This run uses the IHP SG13G2 PDK with a modified .lib file. The gates' delay, capacitance and power values were changed, so the results differ from those of the original IHP SG13G2. The other PDK files (.lef, .gds, wire RC) are unchanged.

`src/rtl/hazard_ctrl_v2.sv`:
```
// Registered hazard controller for the 5-stage MIPS pipeline: load-use stalls,
// memory-wait freezes, deferred redirects, halt drain and saturating counters.
module hazard_ctrl_v2 #(
   parameter int REG_W        = 5,
   parameter int LU_CYCLES    = 1,
   parameter int DRAIN_CYCLES = 3,
   parameter int CNT_W        = 16
) (
   input  logic             CLK,
   input  logic             RST,
   input  logic             ihit,
   input  logic             dmem_req,
   input  logic             dhit,
   input  logic             halt_in,
   input  logic             redirect,
   input  logic             ex_load,
   input  logic [REG_W-1:0] ex_rd,
   input  logic [REG_W-1:0] id_rs,
   input  logic [REG_W-1:0] id_rt,
   input  logic             id_use_rs,
   input  logic             id_use_rt,
   output logic             pc_en,
   output logic             ifid_en,
   output logic             ifid_flush,
   output logic             idex_en,
   output logic             idex_flush,
   output logic             exmem_en,
   output logic             memwb_bubble,
   output logic             halted,
   output logic [CNT_W-1:0] stall_cnt,
   output logic [CNT_W-1:0] flush_cnt
);

   localparam int DRAIN_W = (DRAIN_CYCLES < 1) ? 1 : $clog2(DRAIN_CYCLES + 1);

   typedef enum logic [1:0] {RUN, LU_STALL, DRAIN, HALTED} state_t;

   state_t             r_state;
   logic [2:0]         r_lu_ctr;
   logic [DRAIN_W-1:0] r_drain_ctr;
   logic               r_redir_pend;
   logic [CNT_W-1:0]   r_stall_cnt;
   logic [CNT_W-1:0]   r_flush_cnt;

   logic w_mem_wait;
   logic w_eff_redir;
   logic w_lu_hit;

   assign w_mem_wait  = dmem_req & ~dhit;
   assign w_eff_redir = redirect | r_redir_pend;
   assign w_lu_hit    = ex_load & (ex_rd != '0) &
                        ((id_use_rs & (id_rs == ex_rd)) | (id_use_rt & (id_rt == ex_rd)));

   assign stall_cnt = r_stall_cnt;
   assign flush_cnt = r_flush_cnt;

   // Branch order below is the hazard priority; state decides which events are visible.
   always_comb begin
      pc_en        = 1'b1;
      ifid_en      = 1'b1;
      ifid_flush   = 1'b0;
      idex_en      = 1'b1;
      idex_flush   = 1'b0;
      exmem_en     = 1'b1;
      memwb_bubble = 1'b0;
      halted       = 1'b0;
      if (r_state == HALTED) begin
         pc_en    = 1'b0;
         ifid_en  = 1'b0;
         idex_en  = 1'b0;
         exmem_en = 1'b0;
         halted   = 1'b1;
      end else if (w_mem_wait) begin
         pc_en        = 1'b0;
         ifid_en      = 1'b0;
         idex_en      = 1'b0;
         exmem_en     = 1'b0;
         memwb_bubble = 1'b1;
      end else if (r_state == DRAIN) begin
         pc_en      = 1'b0;
         ifid_flush = 1'b1;
      end else if (w_eff_redir) begin
         ifid_flush = 1'b1;
         idex_flush = 1'b1;
      end else if (halt_in) begin
         pc_en      = 1'b0;
         ifid_flush = 1'b1;
      end else if ((r_state == LU_STALL) || w_lu_hit) begin
         pc_en      = 1'b0;
         ifid_en    = 1'b0;
         idex_flush = 1'b1;
      end else if (!ihit) begin
         pc_en      = 1'b0;
         ifid_flush = 1'b1;
      end
   end

   always_ff @(posedge CLK) begin
      if (RST) begin
         r_state      <= RUN;
         r_lu_ctr     <= '0;
         r_drain_ctr  <= '0;
         r_redir_pend <= 1'b0;
         r_stall_cnt  <= '0;
         r_flush_cnt  <= '0;
      end else begin
         if ((r_state != HALTED) && !pc_en && (r_stall_cnt != '1))
            r_stall_cnt <= r_stall_cnt + 1'b1;
         case (r_state)
            RUN, LU_STALL: begin
               if (w_mem_wait) begin
                  // Redirect cannot be applied while frozen; remember it for the release cycle.
                  if (redirect)
                     r_redir_pend <= 1'b1;
               end else if (w_eff_redir) begin
                  r_redir_pend <= 1'b0;
                  r_state      <= RUN;
                  r_lu_ctr     <= '0;
                  if (r_flush_cnt != '1)
                     r_flush_cnt <= r_flush_cnt + 1'b1;
               end else if (halt_in) begin
                  r_lu_ctr <= '0;
                  if (DRAIN_CYCLES == 0) begin
                     r_state <= HALTED;
                  end else begin
                     r_state     <= DRAIN;
                     r_drain_ctr <= DRAIN_W'(DRAIN_CYCLES);
                  end
               end else if (r_state == LU_STALL) begin
                  r_lu_ctr <= r_lu_ctr - 3'd1;
                  if (r_lu_ctr <= 3'd1)
                     r_state <= RUN;
               end else if (w_lu_hit && (LU_CYCLES > 1)) begin
                  r_state  <= LU_STALL;
                  r_lu_ctr <= 3'(LU_CYCLES - 1);
               end
            end
            DRAIN: begin
               if (!w_mem_wait) begin
                  r_drain_ctr <= r_drain_ctr - 1'b1;
                  if (r_drain_ctr <= DRAIN_W'(1))
                     r_state <= HALTED;
               end
            end
            default: ;
         endcase
      end
   end

endmodule

```
`config.mk`:
```
export PLATFORM = ihp-sg13g2
export DESIGN_NAME = hazard_ctrl_v2
export DESIGN_NICKNAME = d
export VERILOG_FILES = /design/src/rtl/hazard_ctrl_v2.sv
export SDC_FILE = /design/constraint.sdc
export NUM_CORES = 1
export LEC_CHECK = 0
export ABC_CLOCK_PERIOD_IN_PS = 2600
export BUFFER_PORTS_ARGS = -buffer_cell sg13g2_buf_2
export CORE_ASPECT_RATIO = 0.6
export CORE_MARGIN = 20
export CORE_UTILIZATION = 40
export DETAILED_ROUTE_END_ITERATION = 10
export GPL_TIMING_DRIVEN = 1
export LIB_FILES = /design/modified/sg13g2_stdcell_typ_1p20V_25C.lib
export REMOVE_ABC_BUFFERS = 1
export SYNTH_ARGS = -nofsm -noshare
export SYNTH_HDL_FRONTEND = slang
export SYNTH_SLANG_ARGS = --single-unit
export TNS_END_PERCENT = 30
```
`constraint.sdc`:
```
create_clock -name CLK -period 2.6 [get_ports CLK]
set_input_delay 0.26 -clock CLK [delete_from_list [all_inputs] [get_ports CLK]]
set_output_delay 0.26 -clock CLK [all_outputs]
set_load 0.02 [all_outputs]
```
`ihp-sg13g2_excerpts/config.mk`:
```
# Some lines of ihp-sg13g2/config.mk
# The design's config.mk overrides what is set with ?=.
export DONT_USE_CELLS += \
sg13g2_lgcp_1 \
sg13g2_sighold \
sg13g2_slgcp_1 \
sg13g2_dfrbp_2
export MIN_ROUTING_LAYER    ?= Metal2
export MAX_ROUTING_LAYER    ?= Metal5
```
`ihp-sg13g2_excerpts/tech.lef`:
```
# Some lines of ihp-sg13g2/lef/sg13g2_tech.lef
LAYER Metal2
  TYPE ROUTING ;
  DIRECTION VERTICAL ;
  PITCH 0.48 ;
  WIDTH 0.20 ;
END Metal2
LAYER Metal3
  TYPE ROUTING ;
  DIRECTION HORIZONTAL ;
  PITCH 0.42 ;
  WIDTH 0.20 ;
END Metal3
LAYER Metal4
  TYPE ROUTING ;
  DIRECTION VERTICAL ;
  PITCH 0.48 ;
  WIDTH 0.20 ;
END Metal4
LAYER Metal5
  TYPE ROUTING ;
  DIRECTION HORIZONTAL ;
  PITCH 0.42 ;
  WIDTH 0.20 ;
END Metal5
# Some lines of ihp-sg13g2/lef/sg13g2_stdcell.lef
SITE CoreSite
  CLASS CORE ;
  SIZE 0.48 BY 3.78 ;
END CoreSite
```
`ihp-sg13g2_excerpts/setRC.tcl`:
```
# Some lines of ihp-sg13g2/setRC.tcl
# Resistance in kohm and capacitance in pF, per um of wire. Final timing uses extracted values instead.
set_layer_rc -layer Metal2 -resistance 2.53519E-03 -capacitance 1.69121E-04
set_layer_rc -layer Metal3 -resistance 1.54329E-03 -capacitance 1.82832E-04
set_layer_rc -layer Metal4 -resistance 6.31424E-04 -capacitance 1.66454E-04
set_layer_rc -layer Metal5 -resistance 6.84051E-04 -capacitance 8.57431E-05
set_wire_rc -signal -resistance 2.07259E-03 -capacitance 1.73072E-04
set_wire_rc -clock -resistance 2.48603E-03 -capacitance 1.44812E-04
```
`ihp-sg13g2_excerpts/modified/cells.lib`:
```
/* Modified .lib (not the original IHP SG13G2 values) */
/* An excerpt, not the whole library; the values are the modified ones that the flow read. Cells:
   for some kinds of gate, the type with the most total area after synthesis of run 1. Some cells of
   the worst setup path after layout of run 1 are included. Some of that path's arcs have their
   delay table, with only the index points near the path's slews and loads. Of an arc's conditions,
   only those that set its delay on the path are kept. Further tables are examples, with their first
   few index points only. Everything else is left out. */
/* /design/modified/sg13g2_stdcell_typ_1p20V_25C.lib (modified) */
library (sg13g2_stdcell_typ_1p20V_25C) {
  delay_model : table_lookup;
  capacitive_load_unit (1,pf);
  leakage_power_unit : "1pW";
  time_unit : "1ns";
  voltage_unit : "1V";
  nom_voltage : 1.2;
  power_lut_template (POWER_7x7ds1) {
    variable_1 : input_transition_time;
    variable_2 : total_output_net_capacitance;
  }
  lu_table_template (TIMING_DELAY_7x7ds1) {
    variable_1 : input_net_transition;
    variable_2 : total_output_net_capacitance;
  }
  power_lut_template (passive_POWER_7x1ds1) {
    variable_1 : input_transition_time;
  }
  cell (sg13g2_a21o_1) {
    area : 12.7008;
    pin (X) {
      direction : "output";
      function : "((A1*A2)+B1)";
      timing () {
        related_pin : "A2";
        timing_sense : positive_unate;
        timing_type : combinational;
        when : "!B1";
        cell_rise (TIMING_DELAY_7x7ds1) {
          index_1 ("0.0966, 0.174, 0.3294");
          index_2 ("0.001, 0.0234");
          values ( \
            "0.108478, 0.173808", \
            "0.130797, 0.197135", \
            "0.164468, 0.232618" \
          );
        }
      }
    }
    pin (A1) {
      direction : "input";
      capacitance : 0.00241865;
      rise_capacitance : 0.00241188;
      fall_capacitance : 0.00242542;
    }
    pin (A2) {
      direction : "input";
      capacitance : 0.00249853;
      rise_capacitance : 0.00253774;
      fall_capacitance : 0.00245932;
    }
    pin (B1) {
      direction : "input";
      capacitance : 0.00234215;
      rise_capacitance : 0.0023994;
      fall_capacitance : 0.00228491;
    }
  }
  cell (sg13g2_a21oi_1) {
    area : 9.072;
    cell_leakage_power : 111.043;
    pin (Y) {
      direction : "output";
      function : "!((A1*A2)+B1)";
      timing () {
        related_pin : "A1";
        timing_sense : negative_unate;
        timing_type : combinational;
        cell_fall (TIMING_DELAY_7x7ds1) {
          index_1 ("0.0186, 0.0966");
          index_2 ("0.001, 0.0234, 0.039");
          values ( \
            "0.0363282, 0.123535, 0.182439", \
            "0.063142, 0.162184, 0.22162" \
          );
        }
      }
    }
    pin (A1) {
      direction : "input";
      capacitance : 0.00268239;
      rise_capacitance : 0.00265747;
      fall_capacitance : 0.00270731;
    }
    pin (A2) {
      direction : "input";
      capacitance : 0.00271405;
      rise_capacitance : 0.00275528;
      fall_capacitance : 0.00267281;
    }
    pin (B1) {
      direction : "input";
      capacitance : 0.00256168;
      rise_capacitance : 0.00262443;
      fall_capacitance : 0.00249893;
    }
  }
  cell (sg13g2_a22oi_1) {
    area : 10.8486;
    pin (Y) {
      direction : "output";
      function : "!((A1*A2)+(B1*B2))";
      timing () {
        related_pin : "A1";
        timing_sense : negative_unate;
        timing_type : combinational;
        when : "(A2 * B1)";
        cell_fall (TIMING_DELAY_7x7ds1) {
          index_1 ("0.0186, 0.0966, 0.174");
          index_2 ("0.001, 0.0234");
          values ( \
            "0.0409297, 0.128496", \
            "0.0699993, 0.167172", \
            "0.0887494, 0.201589" \
          );
        }
      }
    }
    pin (A1) {
      direction : "input";
      capacitance : 0.00276221;
      rise_capacitance : 0.00274171;
      fall_capacitance : 0.00278272;
    }
    pin (A2) {
      direction : "input";
      capacitance : 0.00275516;
      rise_capacitance : 0.00280088;
      fall_capacitance : 0.00270945;
    }
    pin (B1) {
      direction : "input";
      capacitance : 0.0027037;
      rise_capacitance : 0.00282579;
      fall_capacitance : 0.00258162;
    }
    pin (B2) {
      direction : "input";
      capacitance : 0.0026837;
      rise_capacitance : 0.00274012;
      fall_capacitance : 0.00262728;
    }
  }
  cell (sg13g2_and4_1) {
    area : 14.5152;
    cell_leakage_power : 177.734;
    pin (X) {
      direction : "output";
      function : "(A*B*C*D)";
      timing () {
        related_pin : "A";
        timing_sense : positive_unate;
        timing_type : combinational;
        cell_rise (TIMING_DELAY_7x7ds1) {
          index_1 ("0.0186, 0.0966, 0.174");
          index_2 ("0.001, 0.0234, 0.039");
          values ( \
            "0.0841994, 0.145521, 0.179241", \
            "0.106456, 0.168286, 0.201946", \
            "0.124634, 0.187142, 0.221027" \
          );
        }
      }
    }
    pin (A) {
      direction : "input";
      capacitance : 0.00220389;
      rise_capacitance : 0.00219145;
      fall_capacitance : 0.00221632;
    }
    pin (B) {
      direction : "input";
      capacitance : 0.00232108;
      rise_capacitance : 0.00235314;
      fall_capacitance : 0.00228902;
    }
    pin (C) {
      direction : "input";
      capacitance : 0.00231681;
      rise_capacitance : 0.00235752;
      fall_capacitance : 0.00227609;
    }
    pin (D) {
      direction : "input";
      capacitance : 0.00232421;
      rise_capacitance : 0.0023737;
      fall_capacitance : 0.00227471;
    }
  }
  cell (sg13g2_buf_1) {
    area : 7.2576;
    cell_leakage_power : 108.111;
    pin (X) {
      direction : "output";
      function : "A";
    }
    pin (A) {
      direction : "input";
      capacitance : 0.00230866;
      rise_capacitance : 0.00233858;
      fall_capacitance : 0.00227873;
    }
  }
  cell (sg13g2_buf_2) {
    area : 9.072;
    pin (X) {
      direction : "output";
      function : "A";
      timing () {
        related_pin : "A";
        timing_sense : positive_unate;
        timing_type : combinational;
        cell_fall (TIMING_DELAY_7x7ds1) {
          index_1 ("0.0186, 0.0966");
          index_2 ("0.001, 0.0468, 0.078");
          values ( \
            "0.0421229, 0.0845719, 0.108817", \
            "0.0671568, 0.110503, 0.134807" \
          );
        }
      }
    }
    pin (A) {
      direction : "input";
      capacitance : 0.00267165;
      rise_capacitance : 0.00271626;
      fall_capacitance : 0.00262703;
    }
  }
  cell (sg13g2_dfrbpq_1) {
    area : 48.9888;
    cell_leakage_power : 684.091;
    pin (Q) {
      direction : "output";
      function : "IQ";
      timing () {
        related_pin : "CLK";
        timing_sense : non_unate;
        timing_type : rising_edge;
        cell_rise (TIMING_DELAY_7x7ds1) {
          index_1 ("0.0186, 0.0966, 0.174");
          index_2 ("0.001, 0.0234, 0.039");
          values ( \
            "0.131302, 0.186107, 0.222492", \
            "0.162862, 0.21815, 0.254633", \
            "0.184424, 0.23961, 0.276084" \
          );
        }
      }
    }
    pin (CLK) {
      direction : "input";
      capacitance : 0.00243732;
      rise_capacitance : 0.00261303;
      fall_capacitance : 0.00223232;
      internal_power () {
        rise_power (passive_POWER_7x1ds1) {
          index_1 ("0.0186, 0.0966, 0.174");
          values ( \
            "0.0140294, 0.0135388, 0.0135724" \
          );
        }
      }
    }
    pin (D) {
      direction : "input";
      capacitance : 0.00124927;
      rise_capacitance : 0.00124039;
      fall_capacitance : 0.00125815;
    }
    pin (RESET_B) {
      direction : "input";
      capacitance : 0.00447626;
      rise_capacitance : 0.004485;
      fall_capacitance : 0.00446897;
    }
    ff (IQ,IQN) {
      clear : "RESET_B'";
      clocked_on : "CLK";
      next_state : "D";
    }
  }
  cell (sg13g2_inv_1) {
    area : 5.4432;
    cell_leakage_power : 57.3329;
    pin (Y) {
      direction : "output";
      function : "!(A)";
      timing () {
        related_pin : "A";
        timing_sense : negative_unate;
        timing_type : combinational;
        cell_rise (TIMING_DELAY_7x7ds1) {
          index_1 ("0.0186, 0.0966");
          index_2 ("0.001, 0.0234, 0.039");
          values ( \
            "0.0143953, 0.0594278, 0.0896959", \
            "0.0278834, 0.0891653, 0.120639" \
          );
        }
      }
    }
    pin (A) {
      direction : "input";
      capacitance : 0.00312552;
      rise_capacitance : 0.00318193;
      fall_capacitance : 0.00306912;
    }
  }
  cell (sg13g2_mux2_1) {
    area : 18.144;
    cell_leakage_power : 364.582;
    pin (X) {
      direction : "output";
      function : "(!S*A0)+(S*A1)";
      timing () {
        related_pin : "A0";
        timing_sense : positive_unate;
        timing_type : combinational;
        cell_rise (TIMING_DELAY_7x7ds1) {
          index_1 ("0.0186, 0.0966");
          index_2 ("0.001, 0.0234, 0.039");
          values ( \
            "0.0699862, 0.132546, 0.171869", \
            "0.101446, 0.1643, 0.203709" \
          );
        }
      }
    }
    pin (A0) {
      direction : "input";
      capacitance : 0.0025303;
      rise_capacitance : 0.00256894;
      fall_capacitance : 0.00249165;
    }
    pin (A1) {
      direction : "input";
      capacitance : 0.002625;
      rise_capacitance : 0.00266348;
      fall_capacitance : 0.00258651;
    }
    pin (S) {
      direction : "input";
      capacitance : 0.00459578;
      rise_capacitance : 0.0046379;
      fall_capacitance : 0.00455367;
    }
  }
  cell (sg13g2_nand3_1) {
    area : 9.072;
    cell_leakage_power : 137.752;
    pin (Y) {
      direction : "output";
      function : "!(A*B*C)";
      timing () {
        related_pin : "A";
        timing_sense : negative_unate;
        timing_type : combinational;
        cell_rise (TIMING_DELAY_7x7ds1) {
          index_1 ("0.0186, 0.0966");
          index_2 ("0.001, 0.0234, 0.039");
          values ( \
            "0.0171645, 0.0598894, 0.0888594", \
            "0.0330271, 0.0886866, 0.118588" \
          );
        }
      }
    }
    pin (A) {
      direction : "input";
      capacitance : 0.00299496;
      rise_capacitance : 0.00303237;
      fall_capacitance : 0.00295755;
    }
    pin (B) {
      direction : "input";
      capacitance : 0.00312987;
      rise_capacitance : 0.00323951;
      fall_capacitance : 0.00302023;
    }
    pin (C) {
      direction : "input";
      capacitance : 0.00309834;
      rise_capacitance : 0.00322426;
      fall_capacitance : 0.00297241;
    }
  }
  cell (sg13g2_nor2_1) {
    area : 7.2576;
    cell_leakage_power : 84.582;
    pin (Y) {
      direction : "output";
      function : "!(A+B)";
      timing () {
        related_pin : "B";
        timing_sense : negative_unate;
        timing_type : combinational;
        cell_rise (TIMING_DELAY_7x7ds1) {
          index_1 ("0.0186, 0.0966, 0.174");
          index_2 ("0.001, 0.0234, 0.039");
          values ( \
            "0.0244562, 0.11584, 0.178004", \
            "0.0402396, 0.1402, 0.202433", \
            "0.0487652, 0.16315, 0.226271" \
          );
        }
      }
      internal_power () {
        related_pin : "B";
        rise_power (POWER_7x7ds1) {
          index_1 ("0.0186, 0.0966, 0.174");
          index_2 ("0.001, 0.0234");
          values ( \
            "0.00231879, 0.0027525", \
            "0.0022322, 0.00248956", \
            "0.00239216, 0.0024666" \
          );
        }
      }
    }
    pin (A) {
      direction : "input";
      capacitance : 0.00294946;
      rise_capacitance : 0.00292181;
      fall_capacitance : 0.0029771;
    }
    pin (B) {
      direction : "input";
      capacitance : 0.00283149;
      rise_capacitance : 0.00290299;
      fall_capacitance : 0.00275998;
    }
  }
  cell (sg13g2_nor4_1) {
    area : 10.8864;
    pin (Y) {
      direction : "output";
      function : "!(A+B+C+D)";
      timing () {
        related_pin : "A";
        timing_sense : negative_unate;
        timing_type : combinational;
        cell_rise (TIMING_DELAY_7x7ds1) {
          index_1 ("0.0186, 0.0966");
          index_2 ("0.001, 0.0234");
          values ( \
            "0.0799503, 0.263995", \
            "0.0974011, 0.281984" \
          );
        }
      }
    }
    pin (A) {
      direction : "input";
      capacitance : 0.00289715;
      rise_capacitance : 0.00286383;
      fall_capacitance : 0.00293046;
    }
    pin (B) {
      direction : "input";
      capacitance : 0.00291291;
      rise_capacitance : 0.00290405;
      fall_capacitance : 0.00292176;
    }
    pin (C) {
      direction : "input";
      capacitance : 0.00288316;
      rise_capacitance : 0.00289658;
      fall_capacitance : 0.00286973;
    }
    pin (D) {
      direction : "input";
      capacitance : 0.00274761;
      rise_capacitance : 0.00283673;
      fall_capacitance : 0.00265851;
    }
  }
  cell (sg13g2_o21ai_1) {
    area : 9.072;
    cell_leakage_power : 179.829;
    pin (Y) {
      direction : "output";
      function : "!((A1+A2)*B1)";
      timing () {
        related_pin : "A1";
        timing_sense : negative_unate;
        timing_type : combinational;
        cell_rise (TIMING_DELAY_7x7ds1) {
          index_1 ("0.0186, 0.0966");
          index_2 ("0.001, 0.0234");
          values ( \
            "0.0380997, 0.127467", \
            "0.0543485, 0.145938" \
          );
        }
      }
    }
    pin (A1) {
      direction : "input";
      capacitance : 0.00279839;
      rise_capacitance : 0.00287527;
      fall_capacitance : 0.0027215;
    }
    pin (A2) {
      direction : "input";
      capacitance : 0.0027727;
      rise_capacitance : 0.00292786;
      fall_capacitance : 0.00261754;
    }
    pin (B1) {
      direction : "input";
      capacitance : 0.00266399;
      rise_capacitance : 0.00273868;
      fall_capacitance : 0.0025893;
    }
  }
  cell (sg13g2_or4_1) {
    area : 14.5152;
    cell_leakage_power : 121.627;
    pin (X) {
      direction : "output";
      function : "(A+B+C+D)";
      timing () {
        related_pin : "A";
        timing_sense : positive_unate;
        timing_type : combinational;
        cell_rise (TIMING_DELAY_7x7ds1) {
          index_1 ("0.0186, 0.0966");
          index_2 ("0.001, 0.0234");
          values ( \
            "0.0601195, 0.1221", \
            "0.0984607, 0.160305" \
          );
        }
      }
    }
    pin (A) {
      direction : "input";
      capacitance : 0.00227731;
      rise_capacitance : 0.0022889;
      fall_capacitance : 0.00226572;
    }
    pin (B) {
      direction : "input";
      capacitance : 0.00219749;
      rise_capacitance : 0.00222838;
      fall_capacitance : 0.00216661;
    }
    pin (C) {
      direction : "input";
      capacitance : 0.00216866;
      rise_capacitance : 0.00221353;
      fall_capacitance : 0.00212381;
    }
    pin (D) {
      direction : "input";
      capacitance : 0.00209642;
      rise_capacitance : 0.00218818;
      fall_capacitance : 0.00200465;
    }
  }
  cell (sg13g2_tiehi) {
    area : 7.2576;
    cell_leakage_power : 45.8722;
    pin (L_HI) {
      direction : "output";
      function : "1";
    }
  }
  cell (sg13g2_xor2_1) {
    area : 14.5152;
    cell_leakage_power : 194.058;
    pin (X) {
      direction : "output";
      function : "(A^B)";
      timing () {
        related_pin : "A";
        timing_sense : positive_unate;
        timing_type : combinational;
        when : "!B";
        cell_fall (TIMING_DELAY_7x7ds1) {
          index_1 ("0.0186, 0.0966");
          index_2 ("0.001, 0.0234");
          values ( \
            "0.0473347, 0.0805626", \
            "0.0629543, 0.0967297" \
          );
        }
      }
      internal_power () {
        related_pin : "B";
        rise_power (POWER_7x7ds1) {
          index_1 ("0.0186, 0.0966");
          index_2 ("0.001, 0.0234, 0.039");
          values ( \
            "0.00742155, 0.00698425, 0.00675817", \
            "0.00669373, 0.00663575, 0.00648968" \
          );
        }
      }
    }
    pin (A) {
      direction : "input";
      capacitance : 0.00442386;
      rise_capacitance : 0.00447651;
      fall_capacitance : 0.0043712;
    }
    pin (B) {
      direction : "input";
      capacitance : 0.00395442;
      rise_capacitance : 0.00401691;
      fall_capacitance : 0.00389193;
    }
  }
}
```
Results with the modified .lib:
### Cells and area after synthesis of run 1, for the excerpt's cell types

Instances and area:

| cell type | count | area (µm²) |
|---|---|---|
| dfrbpq_1 | 40 | 1959.6 |
| xor2_1 | 16 | 232.2 |
| nor2_1 | 30 | 217.7 |
| mux2_1 | 11 | 199.6 |
| nand3_1 | 21 | 190.5 |
| a21oi_1 | 20 | 181.4 |
| and4_1 | 8 | 116.1 |
| a21o_1 | 6 | 76.2 |
| o21ai_1 | 8 | 72.6 |
| inv_1 | 12 | 65.3 |
| buf_1 | 8 | 58.1 |
| nor4_1 | 3 | 32.7 |
| or4_1 | 1 | 14.5 |
| a22oi_1 | 1 | 10.8 |
| tiehi | 1 | 7.3 |
| other types (17) | 82 | 869.1 |
| total | 268 | 4303.7 |

### Worst setup path after layout of run 1, arc by arc

With extracted wires. A load is pins plus wire; the timer also models wire resistance, so a delay can differ from the table's value at that load.

| launch | value |
|---|---|
| kind | input port to output port |
| input arrival | 0.2600 ns |

Arcs:

| cell type | pins | edges | input wire delay (ns) | input transition (ns) | fanout | load (pF) | cell delay (ns) |
|---|---|---|---|---|---|---|---|
| buf_2 | A to X | fall to fall | 0.0000 | 0.0001 | 3 | 0.0139 | 0.0480 |
| xor2_1 | A to X | fall to fall | 0.0001 | 0.0226 | 1 | 0.0035 | 0.0518 |
| nor4_1 | A to Y | fall to rise | 0.0000 | 0.0222 | 1 | 0.0041 | 0.1059 |
| a22oi_1 | A1 to Y | rise to fall | 0.0000 | 0.0883 | 2 | 0.0079 | 0.0967 |
| nor2_1 | B to Y | fall to rise | 0.0000 | 0.0722 | 3 | 0.0155 | 0.0981 |
| a21o_1 | A2 to X | rise to rise | 0.0002 | 0.1011 | 1 | 0.0044 | 0.1198 |
| a21oi_1 | A1 to Y | rise to fall | 0.0000 | 0.0315 | 1 | 0.0055 | 0.0585 |
| buf_2 | A to X | fall to fall | 0.0000 | 0.0480 | 1 | 0.0225 | 0.0715 |

| end of the path | value |
|---|---|
| data arrival time | 0.9111 ns |
| required time | 2.3400 ns |
| path slack | 1.4289 ns |

Results with the modified .lib:
==> run metrics, run 1 <==
max cap viols 0; pin count of the biggest net entering global routing 9; Synth Instances ~270; Post-CTS Setup Bufs 0; GRT Util Overall ~5.6%; layout cell share with drive strength beyond 1 21.5%; clock root cell buf_4; wire per inst 21.9 um; Clk pwr share 21.3%; reg2reg setup slack between 1 and 1.5 ns; Layout Cells excl Fill 382; first-pass GRT wire length 13.4 mm; Starting DRT DRC Count 108; Post-Place Cells 373; sequential cell area fraction in the yosys report 45.5%; # clock sinks 40; Critical R2R Launch stall_cnt[1]$_SDFFE_PP0P_; Metal4 wire length approximately 80 um; sequential share of power 69.6%; CP startpoint kind input port; status completed; CP startpoint ex_rd[0]; WL Metal2 4.15 mm; routed wl Metal3 slightly above 4 mm; Critical Path RT 2.34 ns; final cycle utilization of the critical path between 40% and 50%; CTS tree done; max-slew violations 0; commonest non-fill, non-tap cell in the layout buf_2; number of global-route vias before repair 2225; worst hold start RST; post-route antenna net violation count 0; fill count between 600 and 700; minimum clock period 1.17 ns; Sw Pwr about 0.00021 W; routed vias/inst 5.56; Die ar. 20900 um2; Combinational Power Share 9.1%; antenna violations before repair 0; Ports 65; CTS clk-pin slew, worst paths about 0.03 ns; post-synth cell types 32; GPL Wtd Cong about 0.53; Rows 20; clock skew 0.00251 ns; clock tree buffer depth 2; RSZ-0062 raised after global routing no; Static Leak 273 nW; max-fanout violation count 0; sw frac 13.2%; Mean Syn Cell Area between 15 and 20 um2; placed cell area 5150 um2; diode count 0; number of port buffers 64; Tap Count 0; cts-stage hold buffer count 0; TNS Setup 0 ns; endpoints failing hold 0; CTS Buf Count 9; most frequent cells in the layout 64 x buf_2, 40 x dfrbpq_1, 40 x tiehi; H-tree depth 3; final setup violation count 0; Worst Path Max Fanout 3; HP Class in2reg; Die W 174 um; Routed Wire Length 8.37 mm; Tightest Pin Transition 0.275 ns; Core Region 10100 um2; element type at the critical path end primary output; synthesized cell area 4300 um2; Starting Density 42.7%; YS warnings 1; Slew headroom 89.0%; Power Density around 300 nW/um2; Nets 409; Clk Latency, worst-skew pair ~0.15 ns; Crit Path Class in2out; dpl hpwl 6.83 mm; Vias 2124; DRC violations left 0; Internal Power 0.00137 W; Design Area, Final 5280 um2; DR pass1 iterations 4; die height 120 um; GRT overflow 0; post-CTS sizing 0; fmax 854 MHz; Total Power 0.00158 W; Area Overhead vs Synth 22.7%; WP data arrival 0.91 ns; synthesis-stage register bit count 40; worst vdd ir 2.36 mV
-- state kept, by name, indices dropped and copies added (netlist names) --
name	flops
r_drain_ctr	2
flush_cnt	16
r_state	2
stall_cnt	16
r_lu_ctr	3
r_redir_pend	1
-- area by class of cell --
type                            count  area, um2  area share (%)
Clock buffer                        9        131            2.47
Inverter                           13       72.6            1.37
Multi-Input combinational cell    204       2160            40.9
Sequential cell                    40       1960            37.1
Tie cell                           40        290            5.50
Timing Repair Buffer               76        668            12.6
-- synthesized netlist by cell type --
master	instances	area share [%]
nor2_2	1	0.25
a21oi_1	20	4.2
inv_1	12	1.5
a21o_1	6	1.8
dfrbpq_1	40	46
tiehi	1	0.17
xnor2_1	6	2.0
o21ai_1	8	1.7
nand4_1	12	3.0
a21oi_2	2	0.67
buf_8	2	1.1
inv_2	1	0.17
xor2_1	16	5.4
nor2b_2	1	0.30
or2_1	1	0.21
and4_1	8	2.7
buf_1	8	1.3
nor3_1	18	3.8
and2_1	3	0.63
nor2_1	30	5.1
or4_1	1	0.34
nor4_1	3	0.76
nor4_2	2	1.0
a221oi_1	1	0.34
a22oi_1	1	0.25
a21o_2	2	0.67
nand2_1	10	1.7
nand3_1	21	4.4
mux2_1	11	4.6
nand2b_1	5	1.1
or3_1	1	0.30
nor2b_1	14	3.0
-- stage by stage --
step | setup WS [ns] | util, % | hold WS (ns)
4_1_cts | 1.42 | 52.3 | 0.207
2_1_floorplan | 1.39 | - | 0.218
5_1_grt | 1.35 | 52.3 | 0.204
3_3_place_gp | 1.43 | 51.0 | 0.228
3_5_place_dp | 1.39 | 51.0 | 0.234
6_report | 1.43 | 52.3 | 0.216
-- worst max-delay path, stage by stage --
cell and delay (ns):
buf_2 0.05, xor2_1 0.05, nor4_1 0.11, a22oi_1 0.10, nor2_1 0.10, a21o_1 0.12
a21oi_1 0.06, buf_2 0.07
-- cell families (layout without fill, tap and decap cells) --
group	count (synthesis)	in the layout	synth area share, %
buffers and inverters	23	98	4.13
xor gates and xnor gates	22	22	7.42
and+or+nand+nor	131	131	28.5
muxes	11	11	4.64
other	1	40	0.169
DFF	40	40	45.5
AOI/OAI and AO/OA	40	40	9.61
-- power groups by stage --
stage | clock, W | sequential [W] | combinational [W]
floorplan | 0 | 0.00111 | 0.0000755
global placement | 0 | 0.00111 | 0.000142
detailed placement | 0 | 0.00111 | 0.000144
CTS | 0.000349 | 0.00110 | 0.000145
global route | 0.000373 | 0.00110 | 0.000158
finish | 0.000337 | 0.00110 | 0.000144
-- worst paths after layout --
path / end / depth (start not counted)
min reg2reg: r_lu_ctr[2]$_SDFFE_PP0P_ / 2
min: stall_cnt[13]$_SDFFE_PP0P_ / 2
max reg2reg: stall_cnt[13]$_SDFFE_PP0P_ / 6
max: ifid_en / 8
-- metal layers --
layer	track usage [%]	vias up	part of all wire (%)
Metal5	0	-	0
Metal1	-	1164	-
Metal2	12.6	939	50
Metal3	10.2	21	50
Metal4	0	0	0.94
(Power assumes the default switching activity.)
==> run 2, diff against run 1 <==
--- a/config.mk
+++ b/config.mk
@@ -5,7 +5,8 @@
 export SDC_FILE = /design/constraint.sdc
 export NUM_CORES = 1
 export LEC_CHECK = 0
-export ABC_CLOCK_PERIOD_IN_PS = 2600
+export ABC_AREA = 1
+export ABC_CLOCK_PERIOD_IN_PS = 1100
 export BUFFER_PORTS_ARGS = -buffer_cell sg13g2_buf_2
 export CORE_ASPECT_RATIO = 0.6
 export CORE_MARGIN = 20
==> constraint.sdc (replaced) <==
create_clock -name CLK -period 1.1 [get_ports CLK]
set_input_delay 0.11 -clock CLK [delete_from_list [all_inputs] [get_ports CLK]]
set_output_delay 0.11 -clock CLK [all_outputs]
set_load 0.02 [all_outputs]
Results with the modified .lib:
==> run metrics, run 2 <==
status completed; CTS Buf Count 9; Tightest Pin Transition 0.133 ns; Slew headroom around 95%; fill count 601; first-pass GRT wire length 13.3 mm; die height 120 um; Synth area leader dfrbpq_1; synthesized cell area ~4200 um2; Combinational Power Share 14.5%; Crit Path Class reg2reg; Synth top cells by count 59 x nor2_1, 50 x inv_1, 40 x dfrbpq_1, 39 x nand2_1, 30 x nor2b_1; Mean Syn Cell Area around 13 um2; top-count cell post-synth nor2_1; clock tree buffer depth 2; fmax 936 MHz; sequential share of power 65.6%; Rows 20; Core Region 10000 um2; Die W 173 um; Vias 2251; element type at the critical path end flip-flop; synthesis-stage register bit count 40; max-slew violations 0; RSZ-0062 raised after global routing yes; Die ar. around 21000 um2; placed cell area a little over 5000 um2; wire per inst 19.3 um; clock skew 0.00527 ns; GRT Util Overall 5.76%; Layout Cells excl Fill roughly 450; ys flop type dfrbpq_1; DR pass1 iterations 4; clock root cell buf_4; diode count 0; DRC violations left 0; H-tree depth 3; Ports 65; Starting Density a little over two fifths; GRT overflow 0; # clock sinks 40; WP data arrival roughly 1.1 ns; max cap viols 0; CP startpoint kind flip-flop; pin count of the biggest net entering global routing 9; Static Leak roughly 260 nW; Tap Count 0; CTS clk-pin slew, worst paths 0.03 ns; HP Class in2reg; Nets 480; antenna violations before repair 0; final cycle utilization of the critical path just under 100%; Clk pwr share approximately 20%; sw frac 15.6%; cts-stage hold buffer count 0; share of the synthesized area in the top cell type 46.3%; number of port buffers between 60 and 70; Synth Instances about 320; GPL Wtd Cong 0.468; commonest non-fill, non-tap cell in the layout buf_2; TNS Setup 0 ns; number of global-route vias before repair 2283; Area Overhead vs Synth 29.6%; Worst Path Max Fanout 7; dpl hpwl 6.99 mm; most frequent cells in the layout 67 x buf_2, 52 x nor2_1, 48 x inv_1; routed vias/inst 4.97; layout cell share with drive strength beyond 1 23.4%; reg2reg setup slack between 0.03 and 0.04 ns; Internal Power 0.00342 W; Sw Pwr 0.000633 W; top cells by area, synth dfrbpq_1 46%, nor2_1 10%, nand2_1 6.7%; sequential cell area fraction in the yosys report 46.3%; minimum clock period 1.07 ns; max-fanout violation count 0; Total Power 0.00405 W; endpoints failing hold 0; Starting DRT DRC Count 49; post-route antenna net violation count 0; Power Density 738 nW/um2; worst vdd ir between 15 and 20 mV; final setup violation count 0; Routed Wire Length 8.75 mm; Clk Latency, worst-skew pair ~0.15 ns; post-synth cell types 26; Design Area, Final approximately 5500 um2; CTS tree done; YS warnings 1; Critical Path RT 1.15 ns; Post-Place Cells 433
==> run 2: cell types whose count changed after synthesis, sizes merged, moves of 3 or more <==
cell / delta
a21o: -7
a21oi: -12
and2: -3
and4: -8
inv: +37
mux2: -11
nand2: +31
nand3: -13
nand4: -8
nor2: +28
nor2b: +16
nor4: -4
o21ai: +19
xor2: -13
==> run 2: cells by family (layout without fill, tap and decap cells) <==
| logic type | Yosys count | after routing | synth area share [%] |
|---|---|---|---|
| and+or+nand+nor | 170 | 170 | 33.4 |
| buffers and inverters | 58 | 155 | 8.53 |
| AOI/OAI and AO/OA | 41 | 41 | 9.18 |
| DFF | 40 | 40 | 46.3 |
| xor gates and xnor gates | 7 | 7 | 2.40 |
| other | 1 | 40 | 0.172 |
==> run 2: routing by layer <==
layer | track usage (%) | part of all wire [%] | vias up | routed length [um]
Metal1 | - | - | 1254 | -
Metal2 | 12.6 | 52 | 977 | 4550
Metal3 | 10.6 | 47 | 20 | 4140
Metal4 | 0 | 0.74 | 0 | 65
Metal5 | 0 | 0 | - | 0
==> run 2: power groups by stage <==
stage / clock (W) / sequential (W) / combinational (W)
2_1_floorplan: 0 / 0.00269 / 0.000278
3_3_place_gp: 0 / 0.00267 / 0.000519
3_5_place_dp: 0 / 0.00267 / 0.000523
4_1_cts: 0.000831 / 0.00265 / 0.000529
5_1_grt: 0.000882 / 0.00266 / 0.000648
6_report: 0.000805 / 0.00266 / 0.000588
==> run 2: through the flow <==
| step | setup slack [ns] | hold WS (ns) | util (%) |
|---|---|---|---|
| floorplan | -0.0747 | 0.153 | - |
| global placement | 0.0130 | 0.233 | 51.5 |
| detailed placement | -0.0386 | 0.233 | 51.5 |
| CTS | 0.00942 | 0.0783 | 53.0 |
| global route | -0.0480 | 0.0893 | 54.7 |
| finish | 0.0313 | 0.0977 | 54.7 |
==> run 2: timing repair <==
action / CTS / global route
pin swaps: 1 / 13
setup endpoints to repair: 18 / 28
setup buffers: 1 / 10
resized for setup: 4 / 27
==> run 2: layout make-up <==
cell class / instances / area [um2] / share of cell area [%]
Clock buffer: 9 / 131 / 2.38
Inverter: 50 / 279 / 5.10
Multi-Input combinational cell: 218 / 1980 / 36.0
Sequential cell: 40 / 1970 / 35.9
Tie cell: 40 / 290 / 5.29
Timing Repair Buffer: 96 / 840 / 15.3
==> run 2: path summary, 6_finish.rpt <==
| path | start | end | depth (start not counted) |
|---|---|---|---|
| worst max-delay path | flush_cnt[2]$_SDFFE_PP0P_ | flush_cnt[6]$_SDFFE_PP0P_ | 14 |
| worst min-delay path | RST | flush_cnt[0]$_SDFFE_PP0P_ | 2 |
| worst max register to register | flush_cnt[2]$_SDFFE_PP0P_ | flush_cnt[6]$_SDFFE_PP0P_ | 14 |
| worst min register to register | r_lu_ctr[2]$_SDFFE_PP0P_ | r_lu_ctr[2]$_SDFFE_PP0P_ | 2 |
==> run 2: worst max-delay path: stages, from the launching register on <==
cell      delay [ns]
dfrbpq_2        0.16
nand3_1         0.07
nor2b_1         0.06
nand3_1         0.07
nor2_2          0.06
nand2_2         0.04
nor2b_2         0.04
nand3_1         0.08
nor2_2          0.06
nand2_2         0.03
o21ai_1         0.08
buf_4           0.09
buf_2           0.05
o21ai_1         0.03
nor2b_1         0.04
